### config.mk
export PLATFORM = ihp-sg13g2
export DESIGN_NAME = ring_osc_freq_meter_flat
export DESIGN_NICKNAME = d
export VERILOG_FILES = /design/src/rtl/ring_osc_freq_meter_if.sv /design/src/rtl/ring_osc_freq_meter.sv /design/src/flat_wrapper.sv
export SDC_FILE = /design/constraint.sdc
export NUM_CORES = 1
export LEC_CHECK = 0
export BUFFER_PORTS_ARGS = -buffer_cell sg13g2_buf_2
export CORE_ASPECT_RATIO = 1.25
export CORE_MARGIN = 22
export CORE_UTILIZATION = 40
export DETAILED_ROUTE_END_ITERATION = 16
export GPL_ROUTABILITY_DRIVEN = 1
export SLEW_MARGIN = 20
export SYNTH_ARGS = -nofsm -noshare
export SYNTH_HDL_FRONTEND = slang
export SYNTH_SLANG_ARGS = --single-unit
### constraint.sdc
create_clock -name clk -period 3.4 [get_ports clk]
set_input_delay 0.17 -clock clk [delete_from_list [all_inputs] [get_ports clk]]
set_output_delay 0.17 -clock clk [all_outputs]
set_load 0.01 [all_outputs]
### src/rtl/ring_osc_freq_meter_if.sv
// Control/result bundle for the ring-oscillator frequency meter.
// master = sequencer/host side, slave = meter.
interface ring_osc_freq_meter_if #(
    parameter int NUM_CH      = 4,
    parameter int COUNT_WIDTH = 16
);
    localparam int CH_W = (NUM_CH > 1) ? $clog2(NUM_CH) : 1;

    logic                   ena;
    logic                   start;
    logic [CH_W-1:0]        ch_sel;
    logic [4:0]             gate_log2;
    logic                   continuous;
    logic                   busy;
    logic [COUNT_WIDTH-1:0] result;
    logic                   overflow;
    logic                   result_valid;

    modport master (
        output ena, start, ch_sel, gate_log2, continuous,
        input  busy, result, overflow, result_valid
    );

    modport slave (
        input  ena, start, ch_sel, gate_log2, continuous,
        output busy, result, overflow, result_valid
    );
endinterface

### src/rtl/ring_osc_freq_meter.sv
// Enables one ring, lets it settle, then counts its synchronised rising edges
// over a 2^g clk gate window and publishes the (saturating) count.
//
// state  | meaning
// IDLE   | all rings off, waiting for start with ena
// SETTLE | selected ring running, not counted yet
// GATE   | counting edges for 2^g cycles
// DONE   | result published this cycle; rearm or return to IDLE
module ring_osc_freq_meter #(
    parameter int NUM_CH        = 4,
    parameter int COUNT_WIDTH   = 16,
    parameter int GATE_MAX_LOG2 = 20,
    parameter int SETTLE_CYCLES = 16,
    parameter int SYNC_STAGES   = 2
) (
    input  logic                 clk,
    input  logic                 rst_n,
    input  logic [NUM_CH-1:0]    osc_in,
    output logic [NUM_CH-1:0]    osc_en,
    ring_osc_freq_meter_if.slave ctl
);
    localparam int CH_W  = (NUM_CH > 1) ? $clog2(NUM_CH) : 1;
    localparam int CHX_W = CH_W + 1;
    localparam int GW    = GATE_MAX_LOG2 + 1;
    localparam int SW    = (SETTLE_CYCLES > 1) ? $clog2(SETTLE_CYCLES) : 1;

    localparam logic [CHX_W-1:0] CH_MAX_X = CHX_W'(NUM_CH - 1);
    localparam logic [CH_W-1:0]  CH_MAX   = CH_W'(NUM_CH - 1);
    localparam logic [4:0]       G_MAX    = 5'(GATE_MAX_LOG2);

    typedef enum logic [1:0] {S_IDLE, S_SETTLE, S_GATE, S_DONE} state_t;

    state_t                 state, state_nxt;
    logic                   accept, enter_gate, finish;

    logic [NUM_CH-1:0]      sync_q [SYNC_STAGES];
    logic [NUM_CH-1:0]      sync_d;
    logic [NUM_CH-1:0]      edge_vec;
    logic                   edge_sel;

    logic [CH_W-1:0]        ch_q, ch_clamped;
    logic [4:0]             gate_q, gate_clamped;
    logic [SW-1:0]          settle_cnt;
    logic [GW-1:0]          gate_cnt, gate_len_m1;
    logic [COUNT_WIDTH-1:0] edge_cnt, cnt_final;
    logic                   sat, sat_final, cnt_full;

    // Edges faster than clk/2 alias; the meter does not try to detect that.
    always_ff @(posedge clk or negedge rst_n) begin
        if (!rst_n) begin
            for (int i = 0; i < SYNC_STAGES; i++) sync_q[i] <= '0;
            sync_d <= '0;
        end else begin
            sync_q[0] <= osc_in;
            for (int i = 1; i < SYNC_STAGES; i++) sync_q[i] <= sync_q[i-1];
            sync_d <= sync_q[SYNC_STAGES-1];
        end
    end

    assign edge_vec = sync_q[SYNC_STAGES-1] & ~sync_d;
    assign edge_sel = edge_vec[ch_q];

    assign ch_clamped   = ({1'b0, ctl.ch_sel} > CH_MAX_X) ? CH_MAX : ctl.ch_sel;
    assign gate_clamped = (ctl.gate_log2 > G_MAX) ? G_MAX : ctl.gate_log2;
    assign gate_len_m1  = (GW'(1) << gate_q) - GW'(1);

    assign cnt_full  = &edge_cnt;
    assign cnt_final = (edge_sel && !cnt_full) ? edge_cnt + 1'b1 : edge_cnt;
    assign sat_final = sat | (edge_sel & cnt_full);

    always_ff @(posedge clk or negedge rst_n) begin
        if (!rst_n) state <= S_IDLE;
        else        state <= state_nxt;
    end

    always_comb begin
        state_nxt  = state;
        accept     = 1'b0;
        enter_gate = 1'b0;
        finish     = 1'b0;
        osc_en     = '0;
        ctl.busy   = (state != S_IDLE);
        if (state != S_IDLE) osc_en[ch_q] = 1'b1;
        unique case (state)
            S_IDLE: begin
                if (ctl.ena && ctl.start) begin
                    state_nxt = S_SETTLE;
                    accept    = 1'b1;
                end
            end
            S_SETTLE: begin
                if (!ctl.ena) begin
                    state_nxt = S_IDLE;
                end else if (settle_cnt == '0) begin
                    state_nxt  = S_GATE;
                    enter_gate = 1'b1;
                end
            end
            S_GATE: begin
                if (!ctl.ena) begin
                    state_nxt = S_IDLE;
                end else if (gate_cnt == '0) begin
                    state_nxt = S_DONE;
                    finish    = 1'b1;
                end
            end
            S_DONE: begin
                if (ctl.ena && ctl.continuous) begin
                    state_nxt  = S_GATE;
                    enter_gate = 1'b1;
                end else begin
                    state_nxt = S_IDLE;
                end
            end
            default: state_nxt = S_IDLE;
        endcase
    end

    // Result is registered on the last gate cycle so it and result_valid
    // are both visible during DONE, including that cycle's edge.
    always_ff @(posedge clk or negedge rst_n) begin
        if (!rst_n) begin
            ch_q             <= '0;
            gate_q           <= '0;
            settle_cnt       <= '0;
            gate_cnt         <= '0;
            edge_cnt         <= '0;
            sat              <= 1'b0;
            ctl.result       <= '0;
            ctl.overflow     <= 1'b0;
            ctl.result_valid <= 1'b0;
        end else begin
            ctl.result_valid <= finish;
            if (accept) begin
                ch_q       <= ch_clamped;
                gate_q     <= gate_clamped;
                settle_cnt <= SW'(SETTLE_CYCLES - 1);
            end else if (state == S_SETTLE && settle_cnt != '0) begin
                settle_cnt <= settle_cnt - 1'b1;
            end
            if (enter_gate) begin
                edge_cnt <= '0;
                sat      <= 1'b0;
                gate_cnt <= gate_len_m1;
            end else if (state == S_GATE) begin
                edge_cnt <= cnt_final;
                sat      <= sat_final;
                if (gate_cnt != '0) gate_cnt <= gate_cnt - 1'b1;
            end
            if (finish) begin
                ctl.result   <= cnt_final;
                ctl.overflow <= sat_final;
            end
        end
    end
endmodule

### src/flat_wrapper.sv
// flat-port wrapper written by rule: the top's interface ports become plain ports
module ring_osc_freq_meter_flat 
#(
    parameter int NUM_CH        = 4,
    parameter int COUNT_WIDTH   = 16,
    parameter int GATE_MAX_LOG2 = 20,
    parameter int SETTLE_CYCLES = 16,
    parameter int SYNC_STAGES   = 2
)
  (clk, rst_n, osc_in, osc_en, ctl_ena, ctl_start, ctl_ch_sel, ctl_gate_log2, ctl_continuous, ctl_busy, ctl_result, ctl_overflow, ctl_result_valid);
  ring_osc_freq_meter_if #(.NUM_CH(NUM_CH), .COUNT_WIDTH(COUNT_WIDTH)) ctl_i ();
  input  logic clk;
  input  logic rst_n;
  input  logic [NUM_CH-1:0] osc_in;
  output logic [NUM_CH-1:0] osc_en;
  input wire logic [$bits(ctl_i.ena)-1:0] ctl_ena;
  input wire logic [$bits(ctl_i.start)-1:0] ctl_start;
  input wire logic [$bits(ctl_i.ch_sel)-1:0] ctl_ch_sel;
  input wire logic [$bits(ctl_i.gate_log2)-1:0] ctl_gate_log2;
  input wire logic [$bits(ctl_i.continuous)-1:0] ctl_continuous;
  output wire logic [$bits(ctl_i.busy)-1:0] ctl_busy;
  output wire logic [$bits(ctl_i.result)-1:0] ctl_result;
  output wire logic [$bits(ctl_i.overflow)-1:0] ctl_overflow;
  output wire logic [$bits(ctl_i.result_valid)-1:0] ctl_result_valid;
  assign ctl_i.ena = ctl_ena;
  assign ctl_i.start = ctl_start;
  assign ctl_i.ch_sel = ctl_ch_sel;
  assign ctl_i.gate_log2 = ctl_gate_log2;
  assign ctl_i.continuous = ctl_continuous;
  assign ctl_busy = ctl_i.busy;
  assign ctl_result = ctl_i.result;
  assign ctl_overflow = ctl_i.overflow;
  assign ctl_result_valid = ctl_i.result_valid;
  ring_osc_freq_meter #(.NUM_CH(NUM_CH), .COUNT_WIDTH(COUNT_WIDTH), .GATE_MAX_LOG2(GATE_MAX_LOG2), .SETTLE_CYCLES(SETTLE_CYCLES), .SYNC_STAGES(SYNC_STAGES)) u_core (.clk(clk), .rst_n(rst_n), .osc_in(osc_in), .osc_en(osc_en), .ctl(ctl_i));
endmodule
==> run metrics, run 1 <==
Fmax approximately 0.6 GHz; syn nets roughly 500; CTS Buf Count 17; Pre-antenna DRT Iters 4; DRC violations left 0; Std-Cell Rows 41; Initial Util approximately 41%; outcome finished with violations; Power per Cell Area about 280 mW/mm2; clk slew on worst S/H paths 30 ps; fin crit share 49.7%; GR Util All Layers approximately 5.7%; RSZ-0062 raised after global routing no; largest net degree at the start of global routing 17; Finished Core Util between 40% and 50%; Die Span Y 202 um; max-cap viol count 0; minimum clock period 1690 ps; pins over their fanout limit 1; Hold Path Class primary input to flop; CTS max path bufs 2; RD Place Congestion 0.494; final setup vio count 0; VDD IR-drop max 7.68 mV; Area Growth Syn to Fin 13.5%; footprint of the multi-input gates 0.00347 mm2; Reg area 0.00397 mm2; slowest stage cell, crit path nor4_2; fillers 1,153; Worst setup EP type flop; wire length of the first global-routing pass between 20 and 25 mm; H-tree levels 4; synth warn 1; WP data arrival between 1500 and 2000 ps; CTS tree done; Via density 6.55; CTS Sinks 81; area of the core about 0.020 mm2; Hold Worst Slack 54.8 ps; Max-slew headroom between 80% and 90%; Crit path max-delay family simple AND/OR/NAND/NOR gates; via count 3,607; share of cells above drive strength 1 11.6%; placed insts approximately 500; CP dominant cell by count buf_1; clock latency on the worst-skew pair 300 ps; DR iter-0 viols around 160; Die Footprint 0.0344 mm2; synthesized instance count slightly below 500; n_taps 0; #FFs+latches synth 81; endpoints failing hold 0; PortBufs 38; Worst Skew 7.57 ps; Worst Hold Depth 3; worst-path maximum fanout 8; max incr delay on CP 310 ps; CP Launch Type flop; Routed wire per std cell 25.9 um; Fin Setup TNS 0 ps; Worst path depth 7; post-route ant nets 0; Buf/Inv on CP 2; hpwl dp 10.9 mm; clk root buf buf_8; Cell variety after synth 33; setup ws final 1710 ps; Overflow after GRT 0; failing checks fanout limit; type of the worst setup path flop to flop; CP cell instances nor4_2, a21o_1, nand2_1, buf_1, buf_1, o21ai_1, nand2b_1; post-route insts no fill 551; dpl ws 1720 ps; Req. time, crit path 3570 ps; Ports 39; Seq/Total Area, Yosys 49.7%; measured slew at the worst slew-check pin 365 ps; CTS resizes 0; WL final 14.2 mm; initial antenna violation count 0; Slew Viols, Final 0; Mean Syn Cell Area 16.5 um2; Die X 170 um; ant diodes 0; reg2reg path depth 7; Post-Syn Area 0.00798 mm2; Leakage 708 nW; number of global-route vias before repair 3,547; nets 554
==> worst min-delay path, stage by stage <==
cell,delay [ps]
buf_2,60
a22oi_1,60
inv_1,30
==> final timing paths <==
kind / to / startpoint / slack (ps)
setup / recovery: u_core.gate_cnt[14]$_DFFE_PN0P_ / u_core.settle_cnt[1]$_DFFE_PN0P_ / 1710
hold / removal: u_core.gate_q[0]$_DFFE_PN0P_ / ctl_gate_log2[0] / 50
setup reg to reg: u_core.gate_cnt[14]$_DFFE_PN0P_ / u_core.settle_cnt[1]$_DFFE_PN0P_ / 1710
hold reg to reg: u_core.sync_q[3]$_DFF_PN0_ / u_core.sync_q[7]$_DFF_PN0_ / 190
max in group asynchronous: u_core.edge_cnt[3]$_DFFE_PN0P_ / rst_n / 2370
min in group asynchronous: u_core.ctl.result[12]$_DFFE_PN0P_ / rst_n / 140
==> area by class of cell <==
type	instances	area share [%]
Clock inverter	15	0.901
Multi-Input combinational cell	337	38.3
Timing Repair Buffer	78	7.41
Inverter	23	1.38
Sequential cell	81	43.8
Clock buffer	17	8.27
==> routing by layer <==
metal   global-route usage [%]  routed length (um)  vias up
Metal4                       0                 579        0
Metal5                       0                   0        -
Metal3                    8.41                5910       91
Metal1                       -                   -     1868
Metal2                    15.1                7760     1648
==> stage by stage <==
| stage | total power [W] | area [um2] |
|---|---|---|
| 4_1_cts | 0.00257 | 9060 |
| 3_5_place_dp | 0.00153 | 8170 |
| 3_3_place_gp | 0.00152 | 8170 |
| 6_report | 0.00255 | 9060 |
| 5_1_grt | 0.00263 | 9060 |
| 2_1_floorplan | 0.00148 | 7980 |
==> synth_stat cells <==
| cell type | n | area, um2 |
|---|---|---|
| xnor2_1 | 13 | 189 |
| nand3_1 | 23 | 209 |
| nor2_1 | 21 | 152 |
| nor4_1 | 14 | 152 |
| buf_8 | 3 | 70.8 |
| buf_2 | 9 | 81.6 |
| or4_1 | 6 | 87.1 |
| nor3_1 | 18 | 163 |
| nand2b_1 | 14 | 127 |
| and2_1 | 12 | 109 |
| a22oi_1 | 7 | 75.9 |
| or2_1 | 14 | 127 |
| a21oi_1 | 25 | 227 |
| inv_1 | 23 | 125 |
| mux4_1 | 1 | 38.1 |
| nor3_2 | 2 | 32.7 |
| and3_1 | 2 | 25.4 |
| xor2_1 | 4 | 58.1 |
| nand4_1 | 13 | 142 |
| mux2_1 | 14 | 254 |
| a221oi_1 | 1 | 14.5 |
| nor4_2 | 5 | 109 |
| buf_1 | 27 | 196 |
| buf_4 | 5 | 72.6 |
| nand3b_1 | 8 | 102 |
| nor2b_2 | 1 | 12.7 |
| nor2b_1 | 6 | 54.4 |
| nand2_1 | 40 | 290 |
| dfrbpq_1 | 81 | 3970 |
| a21oi_2 | 1 | 14.5 |
| or3_1 | 5 | 63.5 |
| a21o_1 | 9 | 114 |
| o21ai_1 | 58 | 526 |
==> state kept, by name, indices dropped and copies added, names as in the netlist <==
name,flops
u_core.settle_cnt,4
u_core.gate_cnt,21
u_core.gate_q,5
u_core.ch_q,2
u_core.ctl.overflow,1
u_core.state,2
u_core.sat,1
u_core.sync_d,4
u_core.ctl.result_valid,1
u_core.ctl.result,16
u_core.edge_cnt,16
u_core.sync_q,8
==> cells by family (layout without fill, tap and decap cells) <==
group                  after synthesis  in the layout  synth area share (%)
buffers and inverters               67            133                  6.84
XOR/XNOR                            17             17                  3.09
AO/OA/AOI/OAI                      101            101                  12.2
flip-flops                          81             81                  49.7
AND/OR/NAND/NOR                    204            204                  24.5
multiplexers                        15             15                  3.66
==> cells in the final DEF (no fill, tap or decap), types with 16 or more instances in the layout <==
cell	netlist	routed
dfrbpq_1	81	81
o21ai_1	58	58
nand2_1	40	40
inv_1	23	38
buf_2	9	38
buf_1	27	36
a21oi_1	25	25
nand3_1	23	23
nor2_1	21	21
nor3_1	18	18
buf_16	0	16
==> what timing repair did <==
item                                   4_1_cts  5_1_grt
setup buffers                                0        0
endpoints found under the hold margin        4        0
hold buffers                                 4        0
==> where the power goes <==
part,internal (W),switching [W],total (W)
clock,0.000717,0.000320,0.00104
combinational,0.0000701,0.0000872,0.000157
sequential,0.00132,0.0000392,0.00136
total,0.00211,0.000446,0.00255
(Power assumes the default switching activity.)
==> run 2, diff against run 1 <==
clock period = 1.4 ns   (was 3.4 ns; I/O delays follow)
==> run 2 against run 1 <==
  * Clock-buffer cell count did not move
  * Hold slack lost 42 ps
  * Highest routed layer is now Metal5
  * The flow still finishes with violations (fanout limit)
  * First-iteration DRC count rose by 34%
  * Register-to-register slack lost 1700 ps
  * Sequential power up 140%
  * Power up 150%
  * Largest power group unchanged
  * Maximum frequency grew 26%
  * Final cell count is 12% higher
  * Clock skew down 2.9 ps
  * Combinational power rose to 2.8 times the previous value
==> run metrics, run 2 (synthesis gave the netlist of run 1 again) <==
most flop-heavy register u_core.gate_cnt; Req. time, crit path 1580 ps (-1990 ps); CTS tree done; Pre-antenna DRT Iters 4 (unchanged); slowest stage cell, crit path mux4_1; nets 618 (+12%); VDD IR-drop max 14.4 mV (+88%); Worst setup EP type flop; post-route ant nets 0 (unchanged); Critical R2R Capture u_core.edge_cnt[6]$_DFFE_PN0P_; commonest non-fill, non-tap cell in the layout dfrbpq_1; GR Util All Layers 5.98% (+0.27 points); worst-path maximum fanout 8 (unchanged); WP data arrival 1520 ps (-340 ps); PortBufs 38 (unchanged); max FFs per register 21 (unchanged); internal power 0.00516 W (+140%); CTS max path bufs 2 (unchanged); minimum clock period 1340 ps (-350 ps); largest net degree at the start of global routing 17 (unchanged); setup ws final 59.7 ps (-1650 ps); RD Place Congestion 0.497 (+0.55%); Ports 39 (unchanged); final setup vio count 0 (unchanged); Buf/Inv on CP 3 (+1); WL final 15.0 mm (+5.6%); CTS Buf Count 17 (unchanged); Initial Util 40.8% (unchanged); Hold Worst Slack 12.5 ps (-42.4 ps); Max-slew headroom 87.0% (+1.6 points); Crit path max-delay family simple AND/OR/NAND/NOR gates; most frequent cells in the layout 81 x dfrbpq_1, 73 x buf_1, 58 x o21ai_1, 52 x buf_2, 40 x nand2_1; Clock Power Share 40.3% (-0.3 points); Hold Path Class primary input to flop; Routed wire per std cell 24.5 um (-5.4%); share of cells above drive strength 1 14.8% (+3.2 points); RSZ-0062 raised after global routing yes; number of global-route vias before repair 3,805 (+7.3%); WHS Endpoint u_core.state[0]$_DFFE_PN0P_; reg2reg path depth 7 (unchanged); max incr delay on CP 300 ps (about the same); RR Startpoint u_core.ch_q[0]$_DFFE_PN0P_; via count 3,840 (+6.5%); CTS Sinks 81 (unchanged); biggest regs u_core.gate_cnt: 21 flops, u_core.ctl.result: 16 flops, u_core.edge_cnt: 16 flops; H-tree levels 4 (unchanged); Final Power 0.00626 W (+150%); dpl ws 17.0 ps (-1700 ps); endpoints failing hold 0 (unchanged); CP cell instances inv_2, mux4_1, buf_1, buf_4, or3_1, nor4_1, a21o_1; Die Span Y 202 um (unchanged); Finished Core Util 49.8% (+3.4 points); Leakage 676 nW (-4.5%); measured slew at the worst slew-check pin 326 ps (-39.3 ps); Area Growth Syn to Fin 21.9%; initial antenna violation count 0 (unchanged); Fmax 0.746 GHz (+26%); combinational group share of total power 7.1% (+0.9 points); outcome finished with violations; NetSw 0.00110 W (+150%); fin crit share 95.7% (+46 points); clk slew on worst S/H paths 30 ps (about the same); wire length of the first global-routing pass 23.9 mm (+5.2%); max-cap viol count 0 (unchanged); clock latency on the worst-skew pair 300 ps (about the same); Die X 170 um (unchanged); DR iter-0 viols 220 (+34%); Overflow after GRT 0 (unchanged); failing checks fanout limit; Sw Share 17.6% (+0.12 points); Worst Hold Depth 2 (-1); flop2flop setup slack 60 ps (-1650 ps); type of the worst setup path flop to flop; hpwl dp 11.4 mm (+4.7%); Hold Crit Start ctl_ena; DRC violations left 0 (unchanged); CP Launch Type flop; pins over their fanout limit 1 (unchanged); ant diodes 0 (unchanged); Via density 6.24 (-4.6%); Die Footprint 0.0344 mm2 (unchanged); Sequential Power Share 52.6% (-0.7 points); n_taps 0 (unchanged); Slew Viols, Final 0 (unchanged); area of the core 0.0196 mm2 (unchanged); Std-Cell Rows 41 (unchanged); clk root buf buf_8; Power per Cell Area 643 mW/mm2 (+130%); Worst Skew 4.69 ps (-2.88 ps)
[run 2: changes by cell type in the layout (fill, tap and decap cells not counted), sizes merged]
cell,before,now
buf,91,145
dlygate4sd3,4,14
[run 2: layout make-up]
class                   count  area (um2)
clock buffers              17         749
clock inverters            15        81.6
fillers                  1129        9830
inverters                  23         127
multi-input cells         337        3530
flip-flops and latches     81        3970
repair buffers            142        1280
[run 2: how the worst max path moves through the flow]
stage	cells after the start	endpoint	from	slack, ps
after floorplan	8	u_core.ctl.result[10]$_DFFE_PN0P_	u_core.gate_cnt[1]$_DFFE_PN0P_	140
after global placement	6	u_core.edge_cnt[3]$_DFFE_PN0P_	u_core.ch_q[0]$_DFFE_PN0P_	70
final	7	u_core.edge_cnt[6]$_DFFE_PN0P_	u_core.ch_q[0]$_DFFE_PN0P_	60
after detailed placement	6	u_core.edge_cnt[9]$_DFFE_PN0P_	u_core.ch_q[0]$_DFFE_PN0P_	20
after CTS	6	u_core.ctl.result[12]$_DFFE_PN0P_	u_core.ch_q[0]$_DFFE_PN0P_	30
after global routing	6	u_core.ctl.result[10]$_DFFE_PN0P_	u_core.edge_cnt[14]$_DFFE_PN0P_	-20
[run 2: layer usage]
| layer | vias to the layer above | wire (um) | track usage (%) | part of all wire (%) |
|---|---|---|---|---|
| Metal3 | 95 | 6100 | 8.64 | 41 |
| Metal1 | 2005 | - | - | - |
| Metal2 | 1738 | 8320 | 15.7 | 55 |
| Metal5 | - | 3 | 0 | 0.020 |
| Metal4 | 2 | 616 | 0.309 | 4.1 |
[run 2: power by group through the flow]
| stage | clock [W] | sequential, W | combinational, W |
|---|---|---|---|
| 2_1_floorplan | 0 | 0.00328 | 0.000310 |
| 3_3_place_gp | 0 | 0.00331 | 0.000395 |
| 3_5_place_dp | 0 | 0.00332 | 0.000405 |
| 4_1_cts | 0.00256 | 0.00329 | 0.000431 |
| 5_1_grt | 0.00264 | 0.00331 | 0.000494 |
| 6_report | 0.00252 | 0.00329 | 0.000445 |
[run 2: what timing repair did]
item | in CTS | in global routing
hold buffers | 14 | 0
setup buffers | 0 | 9
resized for setup | 0 | 14
endpoints found under the hold margin | 12 | 0
setup endpoints to repair | 0 | 44
[run 2: worst register-to-register path: cells and delay by family, from the launching register on]
kind / cells / stage delay [ps]
AND/OR/NAND/NOR: 2 / 350
multiplexers: 1 / 300
buffers and inverters: 3 / 250
flip-flops: 1 / 200
AO/OA/AOI/OAI: 1 / 110
[run 2: stage by stage]
stage | cell area (um2) | cells | setup TNS (ps)
after floorplan | 7980 | 485 | 0
after global placement | 8530 | 560 | 0
after detailed placement | 8530 | 560 | 0
after CTS | 9590 | 606 | 0
after global routing | 9730 | 615 | -44.6
final | 9730 | 615 | 0
